<file path="src/rtl/emulib_rammodel_resp_dispatch.sv">
// Response dispatcher for the RAM model backend.
// Splits the 32-bit backend response stream into a B-channel stream and an
// R-channel stream. Each packet header selects the channel; R packets carry
// (len+1)*WPB payload words that follow the header on the R channel.
// Each output channel has a one-entry register stage so that a stalled
// decoder only blocks input words that target its own channel.
//
// state | meaning
// ------+-----------------------------------------------------------
// HEAD  | next accepted word is a packet header
// BODY  | forwarding R payload words, rem+1 words still to come
//
// DATA_WIDTH must be a multiple of 32 and at least 32.

module emulib_rammodel_resp_dispatch #(
    parameter int DATA_WIDTH = 64
) (
    input  logic        clk,
    input  logic        rst_n,
    input  logic        in_valid,
    output logic        in_ready,
    input  logic [31:0] in_data,
    output logic        b_valid,
    input  logic        b_ready,
    output logic [31:0] b_data,
    output logic        r_valid,
    input  logic        r_ready,
    output logic [31:0] r_data,
    output logic        err,
    output logic        idle
);

    localparam int WPB   = DATA_WIDTH / 32;
    localparam int REM_W = 9 + $clog2(WPB);

    localparam logic [0:0] ST_HEAD = 1'b0;
    localparam logic [0:0] ST_BODY = 1'b1;

    localparam logic [1:0] TYPE_B = 2'b01;
    localparam logic [1:0] TYPE_R = 2'b10;

    logic [0:0]       state;
    logic [REM_W-1:0] rem;
    logic [REM_W-1:0] beats;
    logic [REM_W-1:0] rem_init;
    logic [1:0]       hdr_type;
    logic             b_free;
    logic             r_free;
    logic             accept;
    logic             b_load;
    logic             r_load;
    logic             bad_hdr;

    assign hdr_type = in_data[1:0];
    assign b_free   = !b_valid || b_ready;
    assign r_free   = !r_valid || r_ready;

    // Payload length in words minus one; 256*WPB always fits in REM_W bits.
    assign beats    = REM_W'(in_data[15:8]) + REM_W'(1);
    assign rem_init = (beats * REM_W'(WPB)) - REM_W'(1);

    // Backend flow control: only the stage the current word targets matters.
    always_comb begin
        in_ready = 1'b0;
        if (state == ST_BODY) begin
            in_ready = r_free;
        end else begin
            case (hdr_type)
                TYPE_B:  in_ready = b_free;
                TYPE_R:  in_ready = r_free;
                default: in_ready = 1'b1;
            endcase
        end
    end

    assign accept  = in_valid && in_ready;
    assign b_load  = accept && (state == ST_HEAD) && (hdr_type == TYPE_B);
    assign r_load  = accept && ((state == ST_BODY) || (hdr_type == TYPE_R));
    assign bad_hdr = accept && (state == ST_HEAD) &&
                     (hdr_type != TYPE_B) && (hdr_type != TYPE_R);

    // Packet framing: header parsing and payload word countdown.
    always_ff @(posedge clk or negedge rst_n) begin
        if (!rst_n) begin
            state <= ST_HEAD;
            rem   <= '0;
        end else if (accept) begin
            if (state == ST_HEAD) begin
                if (hdr_type == TYPE_R) begin
                    state <= ST_BODY;
                    rem   <= rem_init;
                end
            end else if (rem == '0) begin
                state <= ST_HEAD;
            end else begin
                rem <= rem - REM_W'(1);
            end
        end
    end

    // Sticky flag for headers with an unknown type; only reset clears it.
    always_ff @(posedge clk or negedge rst_n) begin
        if (!rst_n) begin
            err <= 1'b0;
        end else if (bad_hdr) begin
            err <= 1'b1;
        end
    end

    // B stage occupancy: a load wins over a simultaneous drain.
    always_ff @(posedge clk or negedge rst_n) begin
        if (!rst_n) begin
            b_valid <= 1'b0;
        end else if (b_load) begin
            b_valid <= 1'b1;
        end else if (b_ready) begin
            b_valid <= 1'b0;
        end
    end

    // B stage payload; contents are meaningless while b_valid is low.
    always_ff @(posedge clk) begin
        if (b_load) begin
            b_data <= in_data;
        end
    end

    // R stage occupancy: a load wins over a simultaneous drain.
    always_ff @(posedge clk or negedge rst_n) begin
        if (!rst_n) begin
            r_valid <= 1'b0;
        end else if (r_load) begin
            r_valid <= 1'b1;
        end else if (r_ready) begin
            r_valid <= 1'b0;
        end
    end

    // R stage payload; contents are meaningless while r_valid is low.
    always_ff @(posedge clk) begin
        if (r_load) begin
            r_data <= in_data;
        end
    end

    assign idle = (state == ST_HEAD) && !b_valid && !r_valid;

endmodule
</file>
<file path="config.mk">
export PLATFORM = ihp-sg13g2
export DESIGN_NAME = emulib_rammodel_resp_dispatch
export DESIGN_NICKNAME = d
export VERILOG_FILES = /design/src/rtl/emulib_rammodel_resp_dispatch.sv
export SDC_FILE = /design/constraint.sdc
export NUM_CORES = 1
export LEC_CHECK = 0
export ABC_AREA = 1
export BUFFER_PORTS_ARGS = -buffer_cell sg13g2_buf_4
export CAP_MARGIN = 5
export CELL_PAD_IN_SITES_DETAIL_PLACEMENT = 0
export CELL_PAD_IN_SITES_GLOBAL_PLACEMENT = 1
export CORE_MARGIN = 25
export CORE_UTILIZATION = 40
export CTS_BUF_LIST = sg13g2_buf_8 sg13g2_buf_16
export DETAILED_ROUTE_END_ITERATION = 8
export GPL_TIMING_DRIVEN = 0
export HOLD_SLACK_MARGIN = 0.05
export PLACE_DENSITY_LB_ADDON = 0.2
export REMOVE_ABC_BUFFERS = 1
export SKIP_CTS_REPAIR_TIMING = 1
export SLEW_MARGIN = 20
export SYNTH_ARGS = -nofsm -noshare
export SYNTH_HDL_FRONTEND = slang
export SYNTH_SLANG_ARGS = --single-unit
</file>
<file path="constraint.sdc">
create_clock -name clk -period 1.5 [get_ports clk]
set_input_delay 0.15 -clock clk [delete_from_list [all_inputs] [get_ports clk]]
set_output_delay 0.15 -clock clk [all_outputs]
set_load 0.05 [all_outputs]
</file>
# After elaboration in Yosys (flattened, before gate mapping)
# Index checks and enable logic that the tools add are counted.
totals:
  input_bits: 37
  out_inout_bits: 69
  ff_bits: 78
  wordCells: 46
classes:
  bitwise: 1
  n_addsub: 3
  eq_ne: 5
  reduce_logical: 18
  n_mux: 12
ops:
  columns: ["operator", "count"]
  rows:
  - ["$mux 10", 3]
  - ["$sub 10x1->10 const B", 2]
  - ["$logic_not 10->1", 1]
  - ["$add 8x1->9 const B", 1]
  - ["$logic_and 1x1->1", 8]
  - ["$mux 1", 8]
  - ["$reduce_bool 2->1", 3]
  - ["$ne 2x2->1 const B", 2]
  - ["$logic_or 1x1->1", 3]
  - ["$reduce_and 3->1", 1]
  - ["$eq 2x1->1 const B", 1]
  - ["$eq 2x2->1 const B", 1]
  - ["$logic_not 1->1", 2]
  - ["$ne 2x1->1 const B", 1]
  - ["$pmux 1 s2", 1]
  - ["$not 1->1", 1]

# Longest topological paths before layout
# Gate-level depths: netlist of the first run.
logic_depth:
  depth_word: 8
  depth_mapped: 11
  mapped_depth_nobuf: 10

# Worst setup path after synthesis of the first run
# OpenSTA, ideal clock, no wires.
synth_path:
  path_kind: "register -> register"
  startpoint: "register b_valid"
  endpoint: "register r_data[10]"
  synth_period_minus_slack_ns: 1.521
  n_path_buf: 2
  setup_slack_ns: -0.021
  arrival_time_ns: 1.393
  setup_ns: 0.128
  stages_incl_launch_ff: 9
  required_time_ns: 1.372
  cell_sequence: "dfrbpq_1 -> nor2b_1 -> a22oi_1 -> nand2_1 -> nor2_1 -> inv_1 -> buf_4 -> buf_2 -> o21ai_1"
synth_via:
  elab_chain_cells: 6
synth_rtl:
  columns: ["element", "line_no", "text"]
  rows:
  - ["start: declaration", "23", "output logic b_valid,"]
  - ["start signal: assignment", "113", "b_valid <= 1'b0;"]
  - ["start signal: assignment", "115", "b_valid <= 1'b1;"]
  - ["start signal: assignment", "117", "b_valid <= 1'b0;"]
  - ["$logic_not 1->1", "55", "assign b_free = !b_valid || b_ready;"]
  - ["$logic_or 1x1->1", "55", null]
  - ["$pmux 1 s2", "68", "case (hdr_type)"]
  - ["$mux 1", "65", "if (state == ST_BODY) begin"]
  - ["via in_ready", "21", "output logic in_ready,"]
  - ["$logic_and 1x1->1", "76", "assign accept = in_valid && in_ready;"]
  - ["$logic_and 1x1->1", "78", "assign r_load = accept && ((state == ST_BODY) || (hdr_type == TYPE_R));"]
  - ["end signal: assignment", "142", "r_data <= in_data;"]
  - ["end: declaration", "28", "output logic [31:0] r_data,"]
# The timed path passes the listed nets, and every way through them passes these cells.
# A chain may end at the register's enable or synchronous reset.

# Worst setup path in the final report of the first run
layout_path:
  startpoint: "register state"
  endpoint: "register r_data[26]"
layout_via:
  elab_chain_cells: 3
  elab_cells_between_ends: 4
  cone_classes: "1 x mux; 3 x reduce/logical"
layout_rtl:
  columns: ["element", "line_no", "text"]
  rows:
  - ["start: declaration", "42", "logic [0:0] state;"]
  - ["start signal: assignment", "85", "state <= ST_HEAD;"]
  - ["start signal: assignment", "90", "state <= ST_BODY;"]
  - ["start signal: assignment", "94", "state <= ST_HEAD;"]
  - ["$mux 1", "65", null]
  - ["$logic_and 1x1->1", "76", null]
  - ["$logic_and 1x1->1 (*)", "78", null]
# Every way passes the cells marked *; elsewhere a longest branch is shown, timed or not.

==> flow_summary_export.csv, run 1 <==
group,metric,value,unit
status,status,"finished, violations left",
status,violations,"max-fanout violations",
route,routed_via_density,4.94,
worst_hold_path,hold_class,"input port to flop",
worst_hold_path,worstHoldStart,"in_data[3]",
floorplanning,tap_cells,0,
route,dr_total_vias,2739,
logic_synthesis,synth.most_common_cell,"nand2_1",
placement,gp_congestion,0.570,
clock_tree,cts_tree,"built",
floorplanning,row_count,31,
logic_synthesis,syn_area_per_cell,17.6,um2
clock_tree,clock_path_buffers,2,
floorplanning,dieArea,29400,um2
timing,drv_slew,0,
worst_setup_path,cpMaxStageDelayCell,"dfrbpq_2",
worst_setup_path,timing.critical_path.buf_inv,7,
route,ant_nets,0,
floorplanning,coreArea,14200,um2
logic_synthesis,ys_seq_area_share,64.8,%
logic_synthesis,synth_ff_type,"dfrbpq_1",
logic_synthesis,ys_ff_latch,78,
logic_synthesis,synth_comb_area_leader,"simple AND/OR/NAND/NOR gates",
clock_tree,cts.reportedPaths.clkPinSlew,30,ps
placement,portBuffers,105,
power_and_ir_drop,p_leak,0.397,uW
global_route,grt_pass1_wl,18500,um
worst_setup_path,start_kind,"flop",
floorplanning,ios,106,
worst_setup_path,cpLargestDelayFamily,"buffers and inverters",
worst_setup_path,criticalPathCategory,"flop to flop",
timing,hold_slack,56.5,ps
worst_setup_path,reg2reg_to,"r_data[26]",
cells_and_area,num-nets-final,591,
global_route,grt_pass1_vias,2806,
floorplanning,fp.dieW,171,um
timing,fin_crit_sh,92.8,%
cells_and_area,finalNonFillerCells,554,
logic_synthesis,yosys_warnings,1,
floorplanning,start_util,41.6,%
cells_and_area,drive_gt1_share,28.0,%
worst_hold_path,whs_path_depth,3,
cells_and_area,seq_area,3820,um2
cells_and_area,fillers,716,
logic_synthesis,postSynthCellCount,336,
logic_synthesis,synthTopCellsByCount,"nand2_1 (80), dfrbpq_1 (78), o21ai_1 (74), inv_1 (43)",
worst_setup_path,r2r_start,"state",
timing,period_needed,1390,ps
worst_hold_path,hold_end,"r_data[3]",
logic_synthesis,synth_top_area_share,64.8,%
floorplanning,dieHeight,171,um
worst_setup_path,reg2regPathDepth,12,
logic_synthesis,yosys.area.top_type,"dfrbpq_1",
route,drt_iter0_drc,83,
cells_and_area,diodes,0,
route,drc,0,
global_route,antenna_found_initial,0,
timing,fin_skew,6.44,ps
clock_tree,cts_root_buffer,"buf_8",
run,cap_violations,0,
cells_and_area,synthToLayoutAreaGrowth,53.9,%
worst_setup_path,path_cells,"buf_4 -> inv_2 -> buf_8 -> o21ai_1 -> a22oi_1 -> nand2_2 -> nor2_2 -> inv_4 -> buf_8 -> buf_4 -> buf_4 -> o21ai_1",
power_and_ir_drop,power_density,1040,nW/um2
timing,slew-limit-headroom,90.9,%
timing,finalHoldViolCount,0,
cells_and_area,multi_input_area,1690,um2
global_route,gr-total-overflow,0,
timing,worst_slack,108,ps
worst_setup_path,worstSetupEndpointType,"flop",
worst_setup_path,cpMostUsedCell,"buf_4",
route,routed_wirelength,12400,um
placement,dpl_worst_slack,-666,ps
power_and_ir_drop,irDropWorstVdd,37800,uV
route,wl_per_cell,22.4,um
worst_setup_path,reg2reg_slack,110,ps
global_route,grt_max_degree,17,
logic_synthesis,synthXorXnorAreaFrac,0.738,%
clock_tree,cts.htree.levels,4,
logic_synthesis,synth_area,5900,um2
clock_tree,cts.sinks,78,
logic_synthesis,synth_compound_area_share,13.0,%
worst_setup_path,worst_ep_arrival_time,1550,ps
worst_setup_path,cp.required,1660,ps
timing,worst_pin_slew,228,ps
logic_synthesis,synthMuxAreaShare,0.308,%
timing,max_freq,0.719,GHz
timing,setup_viol,0,
clock_tree,clk_latency,290,ps
logic_synthesis,synth_simple_gate_area_share,14.4,%
worst_setup_path,cpPeakStageDelay,190,ps
route,first_pass_iters,4,
timing,rsz0062_at_grt,"no",
placement,hpwlAfterDp,9850,um
cells_and_area,fin_util,64.0,%
global_route,grt_util_all_layers,5.85,%
timing,drv_fanout,1,
timing,setup-tns-final,0,ps
logic_synthesis,synthDistinctLibCells,24,
worst_setup_path,path_max_fanout,8,
logic_synthesis,synthTopCellsByArea,"dfrbpq_1 (65%), o21ai_1 (11%), nand2_1 (9.8%), inv_1 (4.0%), a21oi_1 (1.2%)",
placement,dp_cells,516,
clock_tree,cts_inserted_buffers,17,
-- final cells by class --
type                    instances  share of cell area, %
multi-input cells             197                   18.6
repair buffers                152                   23.1
inverters                      44                   2.72
tie cells                      64                   5.12
clock buffers                  17                   8.26
flip-flops and latches         78                   42.1
clock inverters                 2                  0.120
-- metrics by stage --
| stage | area, um2 | total power (uW) |
|---|---|---|
| 3_5_place_dp | 7930 | 7160 |
| 2_1_floorplan | 6210 | 5930 |
| 6_report | 9080 | 9440 |
| 3_3_place_gp | 7730 | 7080 |
| 4_1_cts | 8690 | 9460 |
| 5_1_grt | 9080 | 9860 |
-- per-layer routing --
layer	vias to the layer above	wire, um	track usage, %
Metal1	1500	-	-
Metal2	1221	6450	14.1
Metal3	18	5780	9.75
Metal4	0	197	0
Metal5	-	0	0
-- tightest hold or removal path, delay by kind of cell --
family,cells,cell delay [ps]
compound gates,1,60
buf+inv,2,100
-- power by group --
| part | internal [uW] | switching, uW |
|---|---|---|
| Combinational | 1100 | 1870 |
| Sequential | 3910 | 305 |
| Clock | 1600 | 659 |
| Total | 6600 | 2830 |
-- registers in the layout, summed over array words and instances, names as in the netlist --
register / cells
rem: 10
r_valid: 1
b_data: 32
err: 1
state: 1
b_valid: 1
r_data: 32
-- layout by cell type (no fill, tap or decap) --
cell type and n:
a21oi_1 8, nor3_2 1, dfrbpq_1 77, dlygate4sd3_1 15
nand4_1 2, xnor2_1 3, inv_1 44, nor3_1 1
buf_4 109, nor2b_1 4, nand2_2 5, nand2_1 78
buf_1 10, buf_2 16, buf_8 3, nand3b_1 1
dfrbpq_2 1, nand2b_1 5, tiehi 64, inv_4 1
inv_2 1, nor2_2 2, mux2_1 1, a22oi_1 2
buf_16 16, nor2_1 7, o21ai_1 74, nand3_1 3
-- cell families after synthesis --
logic type | count (synthesis)
AOI/OAI and AO/OA | 84
xor gates and xnor gates | 3
buffers and inverters | 60
DFF | 78
muxes | 1
other | 1
and+or+nand+nor | 109
-- how the worst max path moves through the flow --
stage / startpoint / endpoint / slack (ps) / cells after the start
6_report: state / r_data[26] / 110 / 12
4_1_cts: state / r_data[1] / -680 / 14
3_3_place_gp: state / b_data[22] / -1190 / 7
5_1_grt: state / b_data[25] / 6 / 11
3_5_place_dp: state / r_data[20] / -670 / 14
2_1_floorplan: state / b_data[10] / -730 / 7
Power figures use the tool's default switching activity.
==> inputs of run 2 (changes only) <==
ABC_AREA = default   (was 1)
CORE_ASPECT_RATIO = 0.6   (was default)
clock period = 1.8 ns   (was 1.5 ns; I/O delays follow)
==> run 2 against run 1 <==
Against the previous run: the run still ends with max-fanout violations unresolved; sequential power shrank 18%; core utilization shrank 2.8 points; combinational power shrank 21%; first-iteration DRC count grew 14%; non-clock buffer count shrank 25; via count shrank 17%; clock skew shrank 2.3 ps; critical endpoint is now rem[1].
==> flow_summary_export.csv, run 2 <==
group,metric,value,unit
logic_synthesis,yosys.area.top_type,"dfrbpq_1",
worst_hold_path,worstHoldStart,"in_valid",
route,routed_via_density,5.19,
floorplanning,start_util,41.8,%
logic_synthesis,synthTopCellsByArea,"dfrbpq_1 (64%), mux2_1 (19%), o21ai_1 (2.4%), buf_8 (1.6%), a21oi_1 (1.4%)",
cells_and_area,diodes,0,
global_route,gr-total-overflow,0,
cells_and_area,final_cell_area,8690,um2
cells_and_area,num-nets-final,473,
route,wl_metal2,6040,um
power_and_ir_drop,p_leak,0.425,uW
cells_and_area,finalNonFillerCells,436,
power_and_ir_drop,switching_power,2200,uW
power_and_ir_drop,power_switching_share,28.6,%
clock_tree,cts.htree.levels,4,
clock_tree,clock_path_buffers,2,
floorplanning,fp.dieW,207,um
route,wl_per_cell,28.6,um
logic_synthesis,ys_seq_area_share,64.3,%
timing,period_needed,1670,ps
route,dr_total_vias,2264,
cells_and_area,fillers,672,
timing,max_freq,0.601,GHz
placement,portBuffers,105,
timing,worst_pin_slew,288,ps
cells_and_area,top_regs,"b_data x32, r_data x32, rem x10",
worst_setup_path,r2r_start,"state",
power_and_ir_drop,seqPwrFrac,45.2,%
status,violations,"max-fanout violations",
worst_setup_path,cp.required,1960,ps
route,routed-wl-metal4,26,um
timing,hold_slack,78.8,ps
logic_synthesis,synth_area,5940,um2
clock_tree,cts.reportedPaths.clkPinSlew,30,ps
timing,fin_skew,4.13,ps
cells_and_area,final_common_cell,"buf_4",
floorplanning,dieHeight,144,um
power_and_ir_drop,intPower,5490,uW
cells_and_area,multi_input_area,1860,um2
timing,drv_slew,0,
power_and_ir_drop,clkPwrFrac,24.5,%
placement,dp_cells,412,
route,drc,0,
timing,worst_slack,135,ps
worst_setup_path,path_max_fanout,8,
logic_synthesis,syn_area_per_cell,25.0,um2
clock_tree,cts_root_buffer,"buf_8",
logic_synthesis,synth.most_common_cell,"dfrbpq_1",
cells_and_area,seq_area,3820,um2
worst_setup_path,worst_ep_arrival_time,1830,ps
logic_synthesis,synth_top_area_share,64.3,%
route,ant_nets,0,
power_and_ir_drop,comb_power_share,30.3,%
run,cap_violations,0,
worst_hold_path,hold_end,"err",
global_route,grt_pass1_wl,18600,um
worst_setup_path,reg2reg_to,"rem[1]",
cells_and_area,fin_util,61.2,%
logic_synthesis,synthTopCellsByCount,"dfrbpq_1 (78), mux2_1 (63), o21ai_1 (16), a21oi_1 (9)",
worst_setup_path,path_cells,"buf_2 -> inv_2 -> buf_1 -> a221oi_1 -> buf_2 -> buf_4 -> buf_2 -> o21ai_1 -> buf_4 -> o21ai_1 -> o21ai_1",
cells_and_area,drive_gt1_share,30.5,%
worst_setup_path,reg2reg_slack,130,ps
worst_setup_path,cpPeakStageDelay,240,ps
timing,slew-limit-headroom,88.5,%
clock_tree,cts_tree,"built",
global_route,grt_max_degree,17,
route,routed_wirelength,12500,um
worst_setup_path,worstSetupEndpointType,"flop",
floorplanning,dieArea,29900,um2
power_and_ir_drop,power_density,885,nW/um2
cells_and_area,final_cell_mix,"buf_4 (107), dfrbpq_1 (77), tiehi (64), mux2_1 (63)",
timing,finalHoldViolCount,0,
worst_setup_path,start_kind,"flop",
timing,fin_crit_sh,92.5,%
worst_setup_path,criticalPathCategory,"flop to flop",
logic_synthesis,synth_ff_type,"dfrbpq_1",
floorplanning,row_count,24,
worst_setup_path,timing.critical_path.buf_inv,7,
worst_setup_path,cpMaxStageDelayCell,"dfrbpq_2",
route,first_pass_iters,4,
clock_tree,cts.sinks,78,
global_route,grt_pass1_vias,2581,
timing,setup_viol,0,
global_route,antenna_found_initial,0,
logic_synthesis,ys_ff_latch,78,
placement,gp_congestion,0.544,
clock_tree,clk_latency,290,ps
cells_and_area,synthToLayoutAreaGrowth,46.3,%
worst_hold_path,hold_class,"input port to flop",
power_and_ir_drop,irDropWorstVdd,6280,uV
floorplanning,ios,106,
clock_tree,cts_inserted_buffers,17,
timing,drv_fanout,1,
timing,rsz0062_at_grt,"no",
placement,post_dp_cell_area,7850,um2
placement,hpwlAfterDp,9990,um
status,status,"finished, violations left",
floorplanning,tap_cells,0,
logic_synthesis,synthDistinctLibCells,29,
route,drt_iter0_drc,95,
logic_synthesis,postSynthCellCount,238,
route,wl_metal3,6400,um
worst_setup_path,reg2regPathDepth,11,
floorplanning,coreArea,14200,um2
global_route,grt_util_all_layers,5.73,%
worst_setup_path,cpLargestDelayFamily,"buffers and inverters",
worst_hold_path,whs_path_depth,3,
logic_synthesis,yosys_warnings,1,
placement,dpl_worst_slack,-457,ps
run 2: layout make-up:
class	count	area share, %
multi-input combinational	138	21.4
inverter	10	0.668
sequential	78	44.0
clock inverter	2	0.125
tie	64	5.35
timing repair buffer	127	19.8
clock buffer	17	8.62
run 2: metal layers:
layer / track usage (%) / vias up / share of wire (%)
Metal1: - / 1232 / -
Metal2: 12.4 / 1028 / 48
Metal3: 10.6 / 4 / 51
Metal4: 0 / 0 / 0.21
Metal5: 0 / - / 0
run 2: worst max path at each step:
stage	startpoint	to	cells past startpoint
final	state	rem[1]	11
after global routing	state	rem[1]	11
after CTS	state	rem[3]	10
after detailed placement	state	rem[3]	10
after global placement	state	rem[3]	5
after floorplan	state	rem[3]	5
run 2: power groups by stage:
stage               sequential (uW)  combinational [uW]  clock (uW)
floorplan                      4330                 575           0
global placement               3490                2390           0
detailed placement             3490                2360           0
CTS                            3470                2370        1920
global route                   3540                2470        1990
finish                         3470                2330        1890
run 2: per-stage QoR:
step / power [uW] / setup TNS (ps)
after CTS: 7760 / -5970
after detailed placement: 5850 / -6010
after global placement: 5880 / -132280
final: 7690 / 0
after floorplan: 4900 / -48920
after global routing: 8010 / 0
run 2: cells by family (layout without fill, tap and decap cells):
kind of cell,after synthesis,count (layout),share of synthesized area (%)
simple gates,43,43,6.84
compound gates,32,32,5.25
other cells,1,64,0.122
mux,63,63,19.2
buf+inv,21,156,4.22
flops,78,78,64.3
run 2: tightest hold or removal path, delay by kind of cell:
| family | cells | cell delay [ps] |
|---|---|---|
| and+or+nand+nor | 2 | 90 |
| buffers and inverters | 1 | 60 |
==> inputs of run 3 (changes only) <==
CORE_UTILIZATION = 38   (was 40)
clock period = 1.5 ns   (was 1.8 ns; I/O delays follow)
==> run 3 against run 2 <==
Against the previous run: the run still ends with max-fanout violations unresolved; worst hold slack better by 31 ps; non-clock buffer count is 32 higher; setup slack worse by 64 ps.
==> flow_summary_export.csv, run 3 (same netlist as run 2, synthesis figures left out) <==
group,metric,value,unit
status,status,"finished, violations left",
status,violations,"max-fanout violations",
worst_setup_path,start_kind,"input port",
timing,setup_viol,0,
route,first_pass_iters,4,
floorplanning,row_count,25,
floorplanning,dieArea,31000,um2
power_and_ir_drop,p_leak,0.461,uW
clock_tree,cts_root_buffer,"buf_8",
clock_tree,clk_latency,290,ps
worst_setup_path,worst_ep_arrival_time,1590,ps
timing,period_needed,1430,ps
floorplanning,tap_cells,0,
clock_tree,cts.reportedPaths.clkPinSlew,30,ps
placement,dpl_worst_slack,-543,ps
floorplanning,ios,106,
timing,max_freq,0.700,GHz
cells_and_area,final_cell_mix,"buf_4 (113), dfrbpq_1 (78), tiehi (64), mux2_1 (63), dlygate4sd3_1 (33)",
global_route,grt_max_degree,17,
clock_tree,cts.htree.levels,4,
timing,worst_pin_slew,275,ps
worst_hold_path,hold_class,"input port to flop",
cells_and_area,drive_gt1_share,30.3,%
global_route,grt_pass1_wl,18900,um
route,routed_wirelength,13000,um
cells_and_area,diodes,0,
timing,fin_skew,2.78,ps
floorplanning,fp.dieW,211,um
run,cap_violations,0,
route,ant_nets,0,
cells_and_area,num-nets-final,505,
route,dr_total_vias,2367,
timing,drv_slew,0,
route,drt_iter0_drc,129,
placement,gp_congestion,0.522,
clock_tree,clock_path_buffers,2,
floorplanning,start_util,39.1,%
power_and_ir_drop,power_density,1000,nW/um2
floorplanning,coreArea,15200,um2
timing,worst_slack,70.8,ps
clock_tree,cts_inserted_buffers,17,
clock_tree,cts.sinks,78,
worst_setup_path,criticalPathCategory,"input port to flop",
placement,hpwlAfterDp,10100,um
power_and_ir_drop,power,9320,uW
power_and_ir_drop,irDropWorstVdd,10100,uV
route,drc,0,
cells_and_area,synthToLayoutAreaGrowth,56.2,%
cells_and_area,final_common_cell,"buf_4",
global_route,antenna_found_initial,0,
global_route,grt_pass1_vias,2576,
floorplanning,dieHeight,147,um
global_route,gr-total-overflow,0,
timing,slew-limit-headroom,89.0,%
route,wl_per_cell,27.8,um
worst_setup_path,cp.required,1660,ps
timing,finalHoldViolCount,0,
placement,portBuffers,105,
route,routed_via_density,5.06,
clock_tree,cts_tree,"built",
cells_and_area,top_regs,"b_data x32, r_data x32, rem x10",
worst_setup_path,worstSetupEndpointType,"flop",
worst_setup_path,reg2reg_slack,80,ps
worst_setup_path,path_max_fanout,8,
timing,drv_fanout,1,
global_route,grt_util_all_layers,5.55,%
timing,fin_crit_sh,95.3,%
-- run 3: cell types whose count changed in the layout (fill, tap and decap cells not counted) --
cell	previous run	this run
dlygate4sd3_1	2	33
buf_1	15	6
buf_4	107	113
buf_2	3	5
buf_8	1	3
dfrbpq_1	77	78
dfrbpq_2	1	0
-- run 3: power breakdown --
group          total (uW)  switching (uW)  internal (uW)
Combinational        2900            1670           1220
Clock                2270             675           1600
Sequential           4150             313           3840
-- run 3: critical path: stages --
cell and delay, ps:
dlygate4sd3_1 370, buf_4 80, nand2b_1 110, a221oi_1 170, buf_4 140, buf_4 110, buf_8 90, o21ai_1 60
buf_4 110, a21o_1 110, a22oi_1 80
-- run 3: final cells by class --
| class | count | area (um2) |
|---|---|---|
| inverter | 10 | 58.1 |
| fill | 729 | 5910 |
| sequential | 78 | 3820 |
| multi-input combinational | 138 | 1860 |
| timing repair buffer | 159 | 2320 |
| clock inverter | 2 | 10.9 |
| clock buffer | 17 | 749 |
| tie | 64 | 464 |
-- run 3: per-layer routing --
metal   vias up  global-route usage, %  routed length [um]
Metal5        -                      0                   0
Metal4        0                      0                  81
Metal3       25                   10.1                6410
Metal2     1046                   12.3                6530
Metal1     1296                      -                   -
-- run 3: through the flow --
step                util, %  instance area, um2  hold slack (ps)  TNS [ps]  instances
global route           61.1                9280             96.2     -37.2        468
finish                 61.1                9280              110         0        468
CTS                    56.7                8620             30.8    -12620        432
global placement       50.9                7730              269   -157980        395
detailed placement     51.7                7860              274    -12540        413
floorplan                 -                6210              247    -71640        290
-- run 3: worst paths after layout --
kind,endpoint,depth (start not counted),from
min in group asynchronous,rem[7],2,rst_n
worst min register to register,b_data[1],1,b_data[1]
max in group asynchronous,rem[4],2,rst_n
worst max register to register,rem[3],11,state
worst max-delay path,rem[3],11,in_data[0]
worst min-delay path,r_valid,3,r_ready
